===== config.mk =====
export PLATFORM = asap7
export DESIGN_NAME = seg7_scan_driver
export DESIGN_NICKNAME = d
export VERILOG_FILES = /design/src/rtl/seg7_scan_driver_pkg.sv /design/src/rtl/bcd_to_seg7.sv /design/src/rtl/seg7_scan_driver.sv
export SDC_FILE = /design/constraint.sdc
export NUM_CORES = 1
export LEC_CHECK = 0
export BUFFER_PORTS_ARGS = -buffer_cell BUFx2_ASAP7_75t_R
export CAP_MARGIN = 15
export CORE_AREA = 1 1 9.9 10.1
export CORNER = BC
export CTS_CLUSTER_DIAMETER = 8
export DETAILED_ROUTE_END_ITERATION = 8
export DIE_AREA = 0 0 10.9 11.1
export PLACE_DENSITY_LB_ADDON = 0.12
export SYNTH_ARGS = -nofsm -noshare
export SYNTH_HDL_FRONTEND = slang
export SYNTH_SLANG_ARGS = --single-unit

===== constraint.sdc =====
# times in ps, capacitances in fF
create_clock -name clk -period 200 [get_ports clk]
set_input_delay 20 -clock clk [delete_from_list [all_inputs] [get_ports clk]]
set_output_delay 20 -clock clk [all_outputs]
set_load 2 [all_outputs]

===== src/rtl/seg7_scan_driver_pkg.sv =====
// Shared constants for the 7-segment display path: active-low segment patterns
// ({g,f,e,d,c,b,a}), the all-off anode word and the slot-to-anode helper.
package seg7_scan_driver_pkg;

  localparam logic [6:0] SEG_0    = 7'b1000000;
  localparam logic [6:0] SEG_1    = 7'b1111001;
  localparam logic [6:0] SEG_2    = 7'b0100100;
  localparam logic [6:0] SEG_3    = 7'b0110000;
  localparam logic [6:0] SEG_4    = 7'b0011001;
  localparam logic [6:0] SEG_5    = 7'b0010010;
  localparam logic [6:0] SEG_6    = 7'b0000010;
  localparam logic [6:0] SEG_7    = 7'b1111000;
  localparam logic [6:0] SEG_8    = 7'b0000000;
  localparam logic [6:0] SEG_9    = 7'b0010000;
  localparam logic [6:0] SEG_DASH = 7'b0111111;
  localparam logic [6:0] SEG_OFF  = 7'b1111111;

  localparam logic [3:0] AN_OFF   = 4'b1111;
  localparam int         NUM_DIGITS = 4;

  typedef logic [1:0] slot_t;

  // Active-low one-cold anode word for a scan slot; slot 0 is the rightmost digit.
  function automatic logic [3:0] slot_anode(input slot_t s);
    return ~(4'b0001 << s);
  endfunction

endpackage


===== src/rtl/bcd_to_seg7.sv =====
// Combinational BCD to active-low 7-segment decoder; codes 10..15 show a dash.
// Shared with the alarm/date display.
module bcd_to_seg7
  import seg7_scan_driver_pkg::*;
(
  input  logic [3:0] bcd,
  output logic [6:0] seg
);

  always_comb begin
    seg = SEG_DASH;
    case (bcd)
      4'd0:    seg = SEG_0;
      4'd1:    seg = SEG_1;
      4'd2:    seg = SEG_2;
      4'd3:    seg = SEG_3;
      4'd4:    seg = SEG_4;
      4'd5:    seg = SEG_5;
      4'd6:    seg = SEG_6;
      4'd7:    seg = SEG_7;
      4'd8:    seg = SEG_8;
      4'd9:    seg = SEG_9;
      default: seg = SEG_DASH;
    endcase
  end

endmodule


===== src/rtl/seg7_scan_driver.sv =====
// Time-multiplexed HH:MM driver for a 4-digit common-anode display with
// leading-zero blanking, per-digit blink and decimal-point control.
module seg7_scan_driver
  import seg7_scan_driver_pkg::*;
#(
  parameter int SCAN_DIV  = 50000,
  parameter int BLINK_DIV = 500
) (
  input  logic       clk,
  input  logic       ncr,
  input  logic       en,
  input  logic [3:0] d0,
  input  logic [3:0] d1,
  input  logic [3:0] d2,
  input  logic [3:0] d3,
  input  logic       lzb,
  input  logic [3:0] blink_mask,
  input  logic [3:0] dp_mask,
  output logic [3:0] an,
  output logic [6:0] seg,
  output logic       dp
);

  localparam int PW = (SCAN_DIV  > 1) ? $clog2(SCAN_DIV)  : 1;
  localparam int BW = (BLINK_DIV > 1) ? $clog2(BLINK_DIV) : 1;
  localparam logic [PW-1:0] PS_LAST = PW'(SCAN_DIV - 1);
  localparam logic [BW-1:0] BC_LAST = BW'(BLINK_DIV - 1);

  logic [PW-1:0] ps_reg, ps_next;
  slot_t         sel_reg, sel_next;
  logic [BW-1:0] bc_reg, bc_next;
  logic          phase_reg, phase_next;
  logic [3:0]    an_reg, an_next;
  logic [6:0]    seg_reg, seg_next;
  logic          dp_reg, dp_next;
  logic          tick;

  logic [3:0] digit [NUM_DIGITS];
  logic [6:0] dec_seg [NUM_DIGITS];
  logic [3:0] blank_vec;

  assign digit[0] = d0;
  assign digit[1] = d1;
  assign digit[2] = d2;
  assign digit[3] = d3;

  // Every digit is decoded in parallel so the slot mux sits after the decoders.
  generate
    for (genvar gi = 0; gi < NUM_DIGITS; gi++) begin : g_digit
      bcd_to_seg7 u_dec (
        .bcd (digit[gi]),
        .seg (dec_seg[gi])
      );
      if (gi == NUM_DIGITS - 1) begin : g_lead
        assign blank_vec[gi] = (blink_mask[gi] & phase_reg) | (lzb & (d3 == 4'd0));
      end else begin : g_other
        assign blank_vec[gi] = blink_mask[gi] & phase_reg;
      end
    end
  endgenerate

  assign tick = en && (ps_reg == PS_LAST);

  always_comb begin
    ps_next    = ps_reg;
    sel_next   = sel_reg;
    bc_next    = bc_reg;
    phase_next = phase_reg;
    if (en) begin
      ps_next = tick ? '0 : ps_reg + 1'b1;
    end
    if (tick) begin
      sel_next = sel_reg + 2'd1;
      if (bc_reg == BC_LAST) begin
        bc_next    = '0;
        phase_next = ~phase_reg;
      end else begin
        bc_next = bc_reg + 1'b1;
      end
    end
  end

  // Outputs are built from pre-edge sel/phase, so a slot change and a phase
  // toggle on the same edge take effect on the display one clock later.
  always_comb begin
    an_next  = AN_OFF;
    seg_next = SEG_OFF;
    dp_next  = 1'b1;
    if (en && !blank_vec[sel_reg]) begin
      an_next  = slot_anode(sel_reg);
      seg_next = dec_seg[sel_reg];
      dp_next  = ~dp_mask[sel_reg];
    end
  end

  always_ff @(posedge clk or posedge ncr) begin
    if (ncr) begin
      ps_reg    <= '0;
      sel_reg   <= '0;
      bc_reg    <= '0;
      phase_reg <= 1'b0;
      an_reg    <= AN_OFF;
      seg_reg   <= SEG_OFF;
      dp_reg    <= 1'b1;
    end else begin
      ps_reg    <= ps_next;
      sel_reg   <= sel_next;
      bc_reg    <= bc_next;
      phase_reg <= phase_next;
      an_reg    <= an_next;
      seg_reg   <= seg_next;
      dp_reg    <= dp_next;
    end
  end

  assign an  = an_reg;
  assign seg = seg_reg;
  assign dp  = dp_reg;

endmodule


==> After elaboration in Yosys (flattened, before gate mapping) <==
Memory sizes are Yosys's and may differ from the RTL's.
Cells that the tools add are included.
{ "totals": {"regBits": 40, "mem_bits_ro": 448, "output_inout_bits": 12, "mem_count": 4} }
{ "op_classes": {"add_sub_neg": 3, "magnitude_cmp": 2, "n_eq_ne": 2, "shift": 1, "mux": 12, "bitwise": 10, "reduce_logical": 5} }
{ "memory_table": {"columns": ["memory", "depth", "word_bits", "rd", "rd_clocked_by_memory_dff", "wr", "line", "text"], "rows": [
  ["(name not given)", 16, 7, 1, 0, 0, "bcd_to_seg7.sv:12", "case (bcd)"],
  ["(name not given)", 16, 7, 1, 0, 0, "bcd_to_seg7.sv:12", null],
  ["(name not given)", 16, 7, 1, 0, 0, "bcd_to_seg7.sv:12", null],
  ["(name not given)", 16, 7, 1, 0, 0, "bcd_to_seg7.sv:12", null]
]} }
{ "ops": {"columns": ["cell", "count"], "rows": [
  ["two-way mux 7 bit", 3],
  ["adder 16 x 1 -> 16 bit (second input constant)", 1],
  ["== test 16 bit (second input constant)", 1],
  ["two-way mux 16 bit", 1],
  ["binary-select mux 7 bit (select 2 bit)", 1],
  ["adder 9 x 1 -> 9 bit (second input constant)", 1],
  ["== test 9 bit (second input constant)", 1],
  ["two-way mux 9 bit", 1],
  ["bitwise AND 1 bit", 5],
  ["binary-select mux 1 bit (select 2 bit)", 2],
  ["logical NOT 4 bit", 1],
  ["two-way mux 4 bit", 1],
  ["inverter 4 bit", 1],
  ["<< shifter 1 x 2 -> 4 bit (first input constant)", 1],
  [">= comparator 3 bit (second input constant)", 1],
  ["< comparator 2 x 3 -> 1 bit (second input constant)", 1],
  ["two-way mux 1 bit", 3],
  ["inverter 2 -> 3 bit", 1],
  ["adder 2 x 1 -> 2 bit (second input constant)", 1],
  ["logical AND 1 bit", 2],
  ["inverter 1 bit", 2],
  ["AND reduction 2 bit", 1],
  ["logical NOT 1 bit", 1],
  ["OR 1 bit", 1]
]} }

==> Depth between registers and ports, before layout <==
Gate-level depths: netlist of the first run.
{ "depth": {"ltp_word": 8, "depth_mapped": 7, "mapped_depth_nobuf": 5} }

==> By module <==
Synthesis of the first run repeated with hierarchy kept, for this count alone.
{ "unflattened": {"cells_unflattened": 332, "hier_area_um2": 42.224} }
{ "by_module_without_submodules": {"columns": ["mod", "instances", "cells_each", "area_per_inst_um2", "seq_area_each_um2"], "rows": [
  ["seg7_scan_driver", 1, 237, 33.330, 15.163],
  ["bcd_to_seg7 at g_digit[2].u_dec ...", 2, 23, 2.187, 0.000],
  ["bcd_to_seg7 at g_digit[1].u_dec", 1, 26, 2.406, 0.000],
  ["bcd_to_seg7 at g_digit[0].u_dec", 1, 23, 2.114, 0.000]
]} }

==> Worst setup path before layout of the first run <==
Ideal clock, no wire load.
{ "synth_timing": {"path_kind": "flip-flop to flip-flop", "start": "reg ps_reg[1]", "end": "reg ps_reg[13]", "setup_ps": 14.7, "arrival_time_ps": 209.4, "required_ps": 185.3, "slack_ps": -24.1, "stages_incl_launch_ff": 7, "path_cell_list": "DFFASRHQNx1 -> OR2x2 -> OR5x1 -> BUFx3 -> OR5x1 -> OR3x2 -> XOR2x2"} }
{ "synth_via": {"elab_chain_cells": 3} }
{ "synth_rtl": {"columns": ["element", "line", "text"], "rows": [
  ["start: declaration", "seg7_scan_driver.sv:29", "logic [PW-1:0] ps_reg, ps_next;"],
  ["start signal: assignment", "seg7_scan_driver.sv:106", "ps_reg <= ps_next;"],
  ["branches (longest 2 deep; another with adder 16 x 1 -> 16 bit)", null, null],
  ["two-way mux 16 bit (*)", "seg7_scan_driver.sv:70", "ps_next = tick ? '0 : ps_reg + 1'b1;"]
]} }
Every way passes the cells marked *.
A chain may end at the register's enable or synchronous reset.

==> Worst setup path in the final report of the first run <==
{ "layout_timing": {"start": "reg ps_reg[1]", "end": "reg ps_reg[15]"} }
The elaborated chain is that of the path after synthesis.

==> results of run 1 <==
[Yosys cell counts (2+ instances only)]
library cell  number  area share
INVx1             46       0.049
DFFASRHQNx1       40        0.37
AO21x1            34       0.073
NAND2x1           22       0.047
OR2x2             21       0.045
BUFx2             16       0.028
OA21x2            13       0.032
AND2x2            12       0.026
NOR2x1            12       0.026
OR4x1             12       0.030
AOI21x1           11       0.031
OR3x1             11       0.023
OAI21x1           10       0.028
XOR2x2             9       0.035
OA211x2            8       0.023
XNOR2x2            8       0.031
AND3x1             7       0.015
OR5x1              5       0.014
AOI22x1            4       0.014
OA22x2             4       0.014
OR3x4              3      0.0096
AO221x1            2      0.0071
AO32x1             2      0.0057
OAI22x1            2      0.0071
OR4x2              2      0.0057
[routing by layer]
| metal | wire length (um) | track usage | vias up |
|---|---|---|---|
| M5 | 25 | 0.0240 | 0 |
| M1 | - | - | 1248 |
| M2 | 315 | 0.191 | 1615 |
| M4 | 56 | 0.0168 | 24 |
| M3 | 353 | 0.153 | 154 |
| M7 | 0 | 0 | - |
| M6 | 0 | 0 | 0 |
[logic make-up after synthesis]
logic type | after synthesis
and+or+nand+nor | 108
AOI/OAI and AO/OA | 91
buffers and inverters | 63
other | 1
DFF | 40
xor gates and xnor gates | 17
[layout make-up]
cell class / count / area share
Sequential cell: 40 / 0.301
Tie cell: 40 / 0.0347
Tap cell: 66 / 0.0382
Clock buffer: 6 / 0.0119
Clock inverter: 2 / 0.00318
Multi-Input combinational cell: 216 / 0.449
Timing Repair Buffer: 76 / 0.123
Inverter: 46 / 0.0399
[cell usage in the layout (no fill, tap or decap), types with 3 or more instances in the layout]
| cell type | n |
|---|---|
| XNOR2x2 | 8 |
| OAI21x1 | 10 |
| NOR2x1 | 11 |
| TIEHIx1 | 40 |
| AND2x2 | 12 |
| BUFx3 | 34 |
| OR2x2 | 20 |
| OA21x2 | 13 |
| OR3x1 | 11 |
| AO21x1 | 34 |
| OR4x1 | 12 |
| OA211x2 | 8 |
| AOI22x1 | 4 |
| AOI21x1 | 11 |
| INVx1 | 46 |
| DFFASRHQNx1 | 40 |
| NAND2x1 | 22 |
| OA22x2 | 4 |
| OR5x1 | 5 |
| AND3x1 | 7 |
| XOR2x2 | 9 |
| BUFx2 | 45 |
| OR3x4 | 3 |
[worst min-delay path, cell delays in order]
cell   delay, ps
BUFx2         11
INVx1          5
BUFx3         41
[through the flow]
| stage | util | setup TNS (ps) | setup WS (ps) | std cells | power, mW |
|---|---|---|---|---|---|
| final | 0.639 | -9.32 | -4.61 | 492 | 0.874 |
| after global routing | 0.639 | -46.6 | -8.75 | 492 | 0.904 |
| after CTS | 0.633 | -7.98 | -3.14 | 487 | 0.866 |
| after detailed placement | 0.620 | -0.783 | -0.783 | 477 | 0.678 |
| after global placement | 0.620 | 0 | 1.69 | 477 | 0.675 |
| after floorplan | - | -24.7 | -18.6 | 359 | 0.588 |
[final timing paths]
| check | start | endpoint | slack, ps | cells after the start |
|---|---|---|---|---|
| max in group asynchronous | ncr | seg[0] | 145 | 3 |
| worst max register to register | ps_reg[1] | ps_reg[15] | -5 | 6 |
| min in group clk | en | ps_reg[0] | 13 | 3 |
| worst max-delay path | ps_reg[1] | ps_reg[15] | -5 | 6 |
| worst min register to register | bc_reg[8] | bc_reg[8] | 41 | 1 |
| worst min-delay path | ncr | ps_reg[4] | 5 | 3 |
[power by group]
group	switching (mW)	internal [mW]	total, mW
Sequential	0.0301	0.322	0.352
Clock	0.108	0.0741	0.182
Combinational	0.149	0.191	0.340
Total	0.286	0.588	0.874
[what timing repair did]
item | CTS | global route
setup endpoints to repair | 7 | 12
setup buffers | 2 | 4
cloned | 0 | 0
resized for setup | 2 | 1
pin swaps | 1 | 7
hold buffers | 0 | 1
endpoints found under the hold margin | 0 | 1
==> impl_metrics.csv, run 1 <==
group,metric,value,unit
sta,holdWs,5.31,ps
final_layout,drive_gt1_frac,0.390,
floorplan,die-area,121,um2
global_route,grt_max_degree,41,
synth,syn_inst,320,
synth,synth-compound-area-share,0.239,
synth,syn_area,41.0,um2
pwr,ir_worst_vdd,5.29,mV
critical_path,crit_family,"simple AND/OR/NAND/NOR gates",
placed_design,dpl.hpwl,587,um
sta,fin_ws,-4.61,ps
synth,synth_area_per_cell,0.128,um2
cts,clock_latency,41,ps
final_layout,seq_area,15.2,um2
cts,htreeDepth,2,
cts,cts_tree,"done",
cts,clk_pin_slew,30,ps
synth,synthSimpleGateAreaFrac,0.243,
sta,finalCriticalPeriod,205,ps
global_route,track_usage,0.0787,
drt,wirelength,751,um
critical_path,cp.buffers_inverters,1,
drt,drc_errors,0,
drt,wl_per_cell,1.53,um
synth,yosysWarningCount,1,
outcome,violations,"setup timing",
floorplan,fp.dieW,10.9,um
pwr,power_density,17300,nW/um2
cts,cts_buffer_depth,2,
sta,grt_setup_unrepaired,"true",
synth,synth_seq_cells,40,
sta,final_hold_viol_count,0,
flow_run,drv_cap,0,
synth,synth_xor_area_frac,0.0665,
critical_path,worstSetupPathType,"flop to flop",
placed_design,port-buffer-count,39,
drt,antenna_left,0,
sta,relSlewSlack,0.698,
final_layout,largest_register_ffs,16,
floorplan,initial_core_util,0.519,
synth,synthAdderAreaFrac,0,
synth,dominantRegCellSynth,"DFFASRHQNx1",
sta,min_period_over_period,1.02,
global_route,grt_pass1_wl,1.25,mm
synth,synth_comb_area_leader,"simple AND/OR/NAND/NOR gates",
critical_path,worst_setup_path_start_kind,"flop",
synth,async_reset_ff_frac,1.00,
global_route,grt_overflow,0,
drt,drtIter0Drc,66,
synth,yosys.cell_types.count,29,
final_layout,fin_nets,453,
drt,dr_total_vias,3041,
drt,viasPerCell,6.18,
placed_design,place.gp.congestion,0.531,
critical_path,slowest_stage,"DFFASRHQNx1",
critical_path,crit_fanout,3,
drt,drtPass1Iterations,2,
critical_path,cpPeakStageDelay,50,ps
sta,finClkSkew,4.24,ps
final_layout,insertedDiodeCount,0,
final_layout,multi_input_area,22.6,um2
cts,cts.sinks,40,
sta,setup_viol,5,
synth,seq_area_frac_synth,0.370,
final_layout,fillers,469,
floorplan,core-area,78.9,um2
cts,root_buffer,"BUFx2",
sta,max_slew.worst_pin.slew,96.7,ps
sta,drv_slew,0,
global_route,first_global_vias,2772,
final_layout,fin_area,50.4,um2
pwr,p_leak,30.9,nW
critical_path,cp-end-kind,"flop",
critical_path,cp_data_required_time,231,ps
floorplan,row_count,33,
critical_path,worstPathArrival,236,ps
placed_design,dpl-instance-area,48.9,um2
outcome,status,"complete, but fails checks",
cts,cts_buffers,5,
final_layout,area_growth,23.1,%
floorplan,ios,40,
floorplan,fp.dieH,11.1,um
critical_path,crit_chain,"OR2x2 -> OR5x1 -> BUFx3 -> OR4x2 -> XOR2x2 -> AND2x2",
sta,fmax,4.89,GHz
hold_path,hold_path_class,"input pin to asynchronous set/reset pin",
(Power assumes the default switching activity.)
==> run 2, diff against run 1 <==
- HOLD_SLACK_MARGIN: not set -> 8.0
==> impl_metrics.csv, run 2 (synthesis results as in run 1) <==
group,metric,value,unit
outcome,status,"complete, but fails checks",
outcome,violations,"setup timing",
cts,cts_buffers,5,
drt,m2Wirelength,314,um
final_layout,area_growth,23.3,%
floorplan,fp.dieH,11.1,um
floorplan,core-area,78.9,um2
final_layout,finish.utilization,0.640,
cts,cts.sinks,40,
critical_path,worstPathArrival,235,ps
hold_path,hold_start,"en",
sta,relSlewSlack,0.701,
drt,drc_errors,0,
cts,cts_buffer_depth,2,
floorplan,row_count,33,
hold_path,hold_path_class,"input pin to flop",
final_layout,fin_area,50.5,um2
hold_path,holdPathStages,3,
critical_path,cp-startpoint,"ps_reg[1]",
drt,wl_m3,351,um
global_route,track_usage,0.0787,
sta,min_period_over_period,1.02,
critical_path,worstRegToRegCells,6,
sta,setup_tns,-9.25,ps
drt,wl_m4,55,um
placed_design,port-buffer-count,39,
placed_design,dpl.hpwl,587,um
cts,htreeDepth,2,
drt,drtPass1Iterations,2,
critical_path,crit_fanout,3,
critical_path,worstSetupPathType,"flop to flop",
sta,finClkSkew,4.21,ps
sta,fmax,4.89,GHz
drt,wirelength,747,um
flow_run,drv_cap,0,
sta,finalCriticalPeriod,205,ps
critical_path,slowest_stage,"DFFASRHQNx1",
pwr,power_density,17300,nW/um2
pwr,ir_worst_vdd,5.29,mV
drt,dr_total_vias,3010,
cts,clk_pin_slew,30,ps
floorplan,fp.dieW,10.9,um
critical_path,cpPeakStageDelay,50,ps
global_route,first_global_vias,2775,
floorplan,initial_core_util,0.519,
global_route,grt_overflow,0,
drt,drtIter0Drc,52,
final_layout,insertedDiodeCount,0,
critical_path,crit_chain,"OR2x2 -> OR5x1 -> BUFx3 -> OR4x2 -> XOR2x2 -> AND2x2",
sta,max_slew.worst_pin.slew,95.8,ps
critical_path,reg2reg_from,"ps_reg[1]",
critical_path,cp-end-kind,"flop",
sta,final_hold_viol_count,0,
cts,cts_tree,"done",
final_layout,final_cell_mix,"INVx1, BUFx2, DFFASRHQNx1, TIEHIx1",
final_layout,fin_nets,454,
cts,root_buffer,"BUFx2",
pwr,p_leak,30.9,nW
global_route,grt_pass1_wl,1.25,mm
cts,clock_latency,41,ps
critical_path,cp_data_required_time,231,ps
drt,viasPerCell,6.11,
final_layout,drive_gt1_frac,0.391,
sta,grt_setup_unrepaired,"true",
critical_path,worst_setup_path_start_kind,"flop",
placed_design,place.gp.congestion,0.531,
sta,fin_ws,-4.58,ps
floorplan,ios,40,
final_layout,largest_register_ffs,16,
floorplan,die-area,121,um2
sta,setup_viol,5,
drt,antenna_left,0,
drt,wl_per_cell,1.52,um
sta,drv_slew,0,
global_route,grt_max_degree,41,
placed_design,dpl-instance-area,48.9,um2
==> run 2: area by class of cell <==
class,count,area [um2]
tie,40,1.75
tap,66,1.92
multi-input combinational,216,22.6
clock buffer,6,0.598
clock inverter,2,0.160
fill,469,28.4
inverter,46,2.01
sequential,40,15.2
timing repair buffer,77,6.25
==> run 2: path summary, 6_finish.rpt <==
kind                            slack [ps]         end
worst min register to register          41   bc_reg[8]
worst max register to register          -5  ps_reg[15]
min in group asynchronous               17   ps_reg[4]
max in group asynchronous              133      seg[0]
worst max-delay path                    -5  ps_reg[15]
worst min-delay path                    13   ps_reg[0]
==> run 2: timing repair <==
item	CTS	global route
gates resized for setup	2	1
setup buffers	2	4
endpoints found under the setup margin	7	12
pin swaps	1	7
hold buffers	2	0
endpoints found under the hold margin	7	0
==> run 2: metrics by stage <==
| step | hold WS, ps | power, mW | worst slack [ps] | cells |
|---|---|---|---|---|
| floorplan | 27.1 | 0.588 | -18.6 | 359 |
| global placement | 39.7 | 0.675 | 1.69 | 477 |
| detailed placement | 40.5 | 0.678 | -0.783 | 477 |
| CTS | 13.5 | 0.867 | -3.14 | 489 |
| global route | 11.2 | 0.904 | -8.75 | 493 |
| finish | 12.9 | 0.874 | -4.58 | 493 |
==> run 2: power breakdown <==
part           leakage, nW  internal, mW  switching (mW)
Combinational         25.4         0.191           0.148
Clock                0.560        0.0741           0.108
Sequential            4.98         0.322          0.0301
==> run 2: critical path, delay by kind of cell (launching register included) <==
family	cells	cell delay, ps
AND/OR/NAND/NOR	4	101
flip-flops	1	50
XOR/XNOR	1	24
buffers and inverters	1	18
==> run 2: layer usage <==
| metal | global-route usage | up-vias | share of wire |
|---|---|---|---|
| M3 | 0.153 | 143 | 0.47 |
| M5 | 0.0240 | 0 | 0.035 |
| M1 | - | 1250 | - |
| M7 | 0 | - | 0 |
| M6 | 0 | 0 | 0 |
| M2 | 0.191 | 1593 | 0.42 |
| M4 | 0.0164 | 24 | 0.074 |
==> run 3, diff against run 2 <==
- CORE_AREA: 1 1 9.9 10.1 -> 1 1 9.5 9.7
- DIE_AREA: 0 0 10.9 11.1 -> 0 0 10.5 10.7
- clock period: 200 -> 210 ps (I/O delays scaled with it)
==> impl_metrics.csv, run 3 (synthesis results as in run 1) <==
group,metric,value,unit
global_route,grt_pass1_wl,1.29,mm
cts,cts_buffer_depth,2,
drt,drtPass1Iterations,3,
floorplan,core-area,70.5,um2
sta,max_slew.worst_pin.slew,101,ps
critical_path,crit_chain,"OR2x2 -> OR5x1 -> BUFx3 -> OR4x2 -> XOR2x2 -> AND2x2",
drt,wirelength,776,um
drt,viasPerCell,6.51,
cts,cts_buffers,5,
cts,clock_latency,40,ps
cts,cts_tree,"done",
drt,wl_per_cell,1.64,um
floorplan,initial_core_util,0.581,
sta,setup_viol,0,
sta,final_hold_viol_count,0,
sta,finalCriticalPeriod,206,ps
final_layout,fin_area,48.8,um2
sta,setup_tns,0,ps
pwr,p_leak,28.7,nW
placed_design,place.gp.congestion,0.578,
critical_path,slowest_stage,"DFFASRHQNx1",
floorplan,ios,40,
placed_design,dp.cells,460,
drt,drtIter0Drc,55,
final_layout,insertedDiodeCount,0,
floorplan,row_count,31,
critical_path,reg2reg_from,"ps_reg[1]",
critical_path,worstSetupPathType,"flop to flop",
cts,cts.sinks,40,
flow_run,drv_cap,0,
pwr,power_density,16600,nW/um2
critical_path,timing.rr.end,"ps_reg[15]",
drt,drc_errors,0,
critical_path,cpPeakStageDelay,50,ps
sta,grt_setup_unrepaired,"true",
placed_design,port-buffer-count,39,
drt,dr_total_vias,3085,
critical_path,cp.buffers_inverters,1,
critical_path,cp-startpoint,"ps_reg[1]",
placed_design,dpl.hpwl,614,um
sta,relSlewSlack,0.683,
drt,antenna_left,0,
global_route,grt_max_degree,41,
critical_path,rrSetupSlack,4,ps
final_layout,largest_register_ffs,16,
outcome,status,"completed",
sta,fmax,4.84,GHz
final_layout,fin_nets,440,
global_route,grt_overflow,0,
critical_path,worstPathArrival,234,ps
sta,min_period_over_period,0.983,
final_layout,final_cell_mix,"INVx1, BUFx2, DFFASRHQNx1, TIEHIx1, AO21x1",
pwr,totalPowerFinal,0.813,mW
critical_path,cp-end-kind,"flop",
cts,clk_pin_slew,27,ps
critical_path,worst_setup_path_start_kind,"flop",
final_layout,fin_cells,474,
critical_path,crit_fanout,5,
critical_path,critical_path.endpoint,"ps_reg[15]",
critical_path,worstRegToRegCells,6,
critical_path,crit_family,"simple AND/OR/NAND/NOR gates",
sta,drv_slew,0,
global_route,track_usage,0.0878,
cts,htreeDepth,2,
pwr,ir_worst_vdd,4.28,mV
cts,root_buffer,"BUFx2",
floorplan,die-area,112,um2
critical_path,worst-path-stages,6,
floorplan,fp.dieH,10.7,um
floorplan,fp.dieW,10.5,um
critical_path,cp_data_required_time,237,ps
sta,finClkSkew,3.61,ps
final_layout,finish.utilization,0.693,
hold_path,hold_path_class,"input pin to flop",
final_layout,fillers,415,
final_layout,drive_gt1_frac,0.369,
global_route,first_global_vias,2879,
placed_design,dpl-instance-area,47.6,um2
final_layout,area_growth,19.2,%
[run 3: worst min-delay path by stage]
stage | startpoint | to | slack (ps) | cells past startpoint
2_1_floorplan | en | ps_reg[0] | 28 | 1
5_1_grt | en | ps_reg[0] | 13 | 3
3_5_place_dp | bc_reg[8] | bc_reg[8] | 40 | 1
3_3_place_gp | bc_reg[8] | bc_reg[8] | 40 | 1
6_report | en | ps_reg[0] | 15 | 3
4_1_cts | ncr | bc_reg[8] | 9 | 3
[run 3: metal layers]
metal / vias up / track usage / wire length [um]
M4: 27 / 0.0202 / 61
M2: 1681 / 0.184 / 266
M6: 0 / 0 / 0
M5: 0 / 0.0298 / 30
M1: 1221 / - / -
M3: 156 / 0.192 / 418
M7: - / 0 / 0
[run 3: repair_timing]
action                                  in CTS  in global routing
hold buffers                                 1                  1
endpoints found under the setup margin       3                  5
pin swaps                                    0                  2
hold endpoints to repair                     1                  7
setup buffers                                1                  4
resized for setup                            1                  0
[run 3: where the power goes]
part / total, mW / switching (mW) / internal, mW / leakage, nW
Sequential: 0.339 / 0.0322 / 0.307 / 4.98
Clock: 0.162 / 0.0947 / 0.0678 / 0.511
Combinational: 0.311 / 0.137 / 0.174 / 23.2
[run 3: layout make-up]
class	count	area, um2	share of cell area
repair buffers	63	4.91	0.101
multi-input cells	216	22.5	0.461
clock inverters	1	0.0875	0.00179
tie cells	40	1.75	0.0358
clock buffers	6	0.598	0.0122
inverters	46	2.01	0.0412
flip-flops and latches	40	15.2	0.310
well taps	62	1.81	0.0370
[run 3: worst reg2reg max path, stage delays in order, from the launching register on]
cell and delay, ps:
DFFASRHQNx1 50, OR2x2 22, OR5x1 32, BUFx3 20, OR4x2 33, XOR2x2 25
AND2x2 14
[run 3: stage by stage]
| stage | setup WS (ps) | hold WS [ps] |
|---|---|---|
| detailed placement | 3.76 | 40.4 |
| global placement | 6.97 | 40.3 |
| finish | 3.52 | 14.7 |
| CTS | 0.0522 | 9.48 |
| global route | -1.55 | 12.9 |
| floorplan | -8.63 | 28.1 |
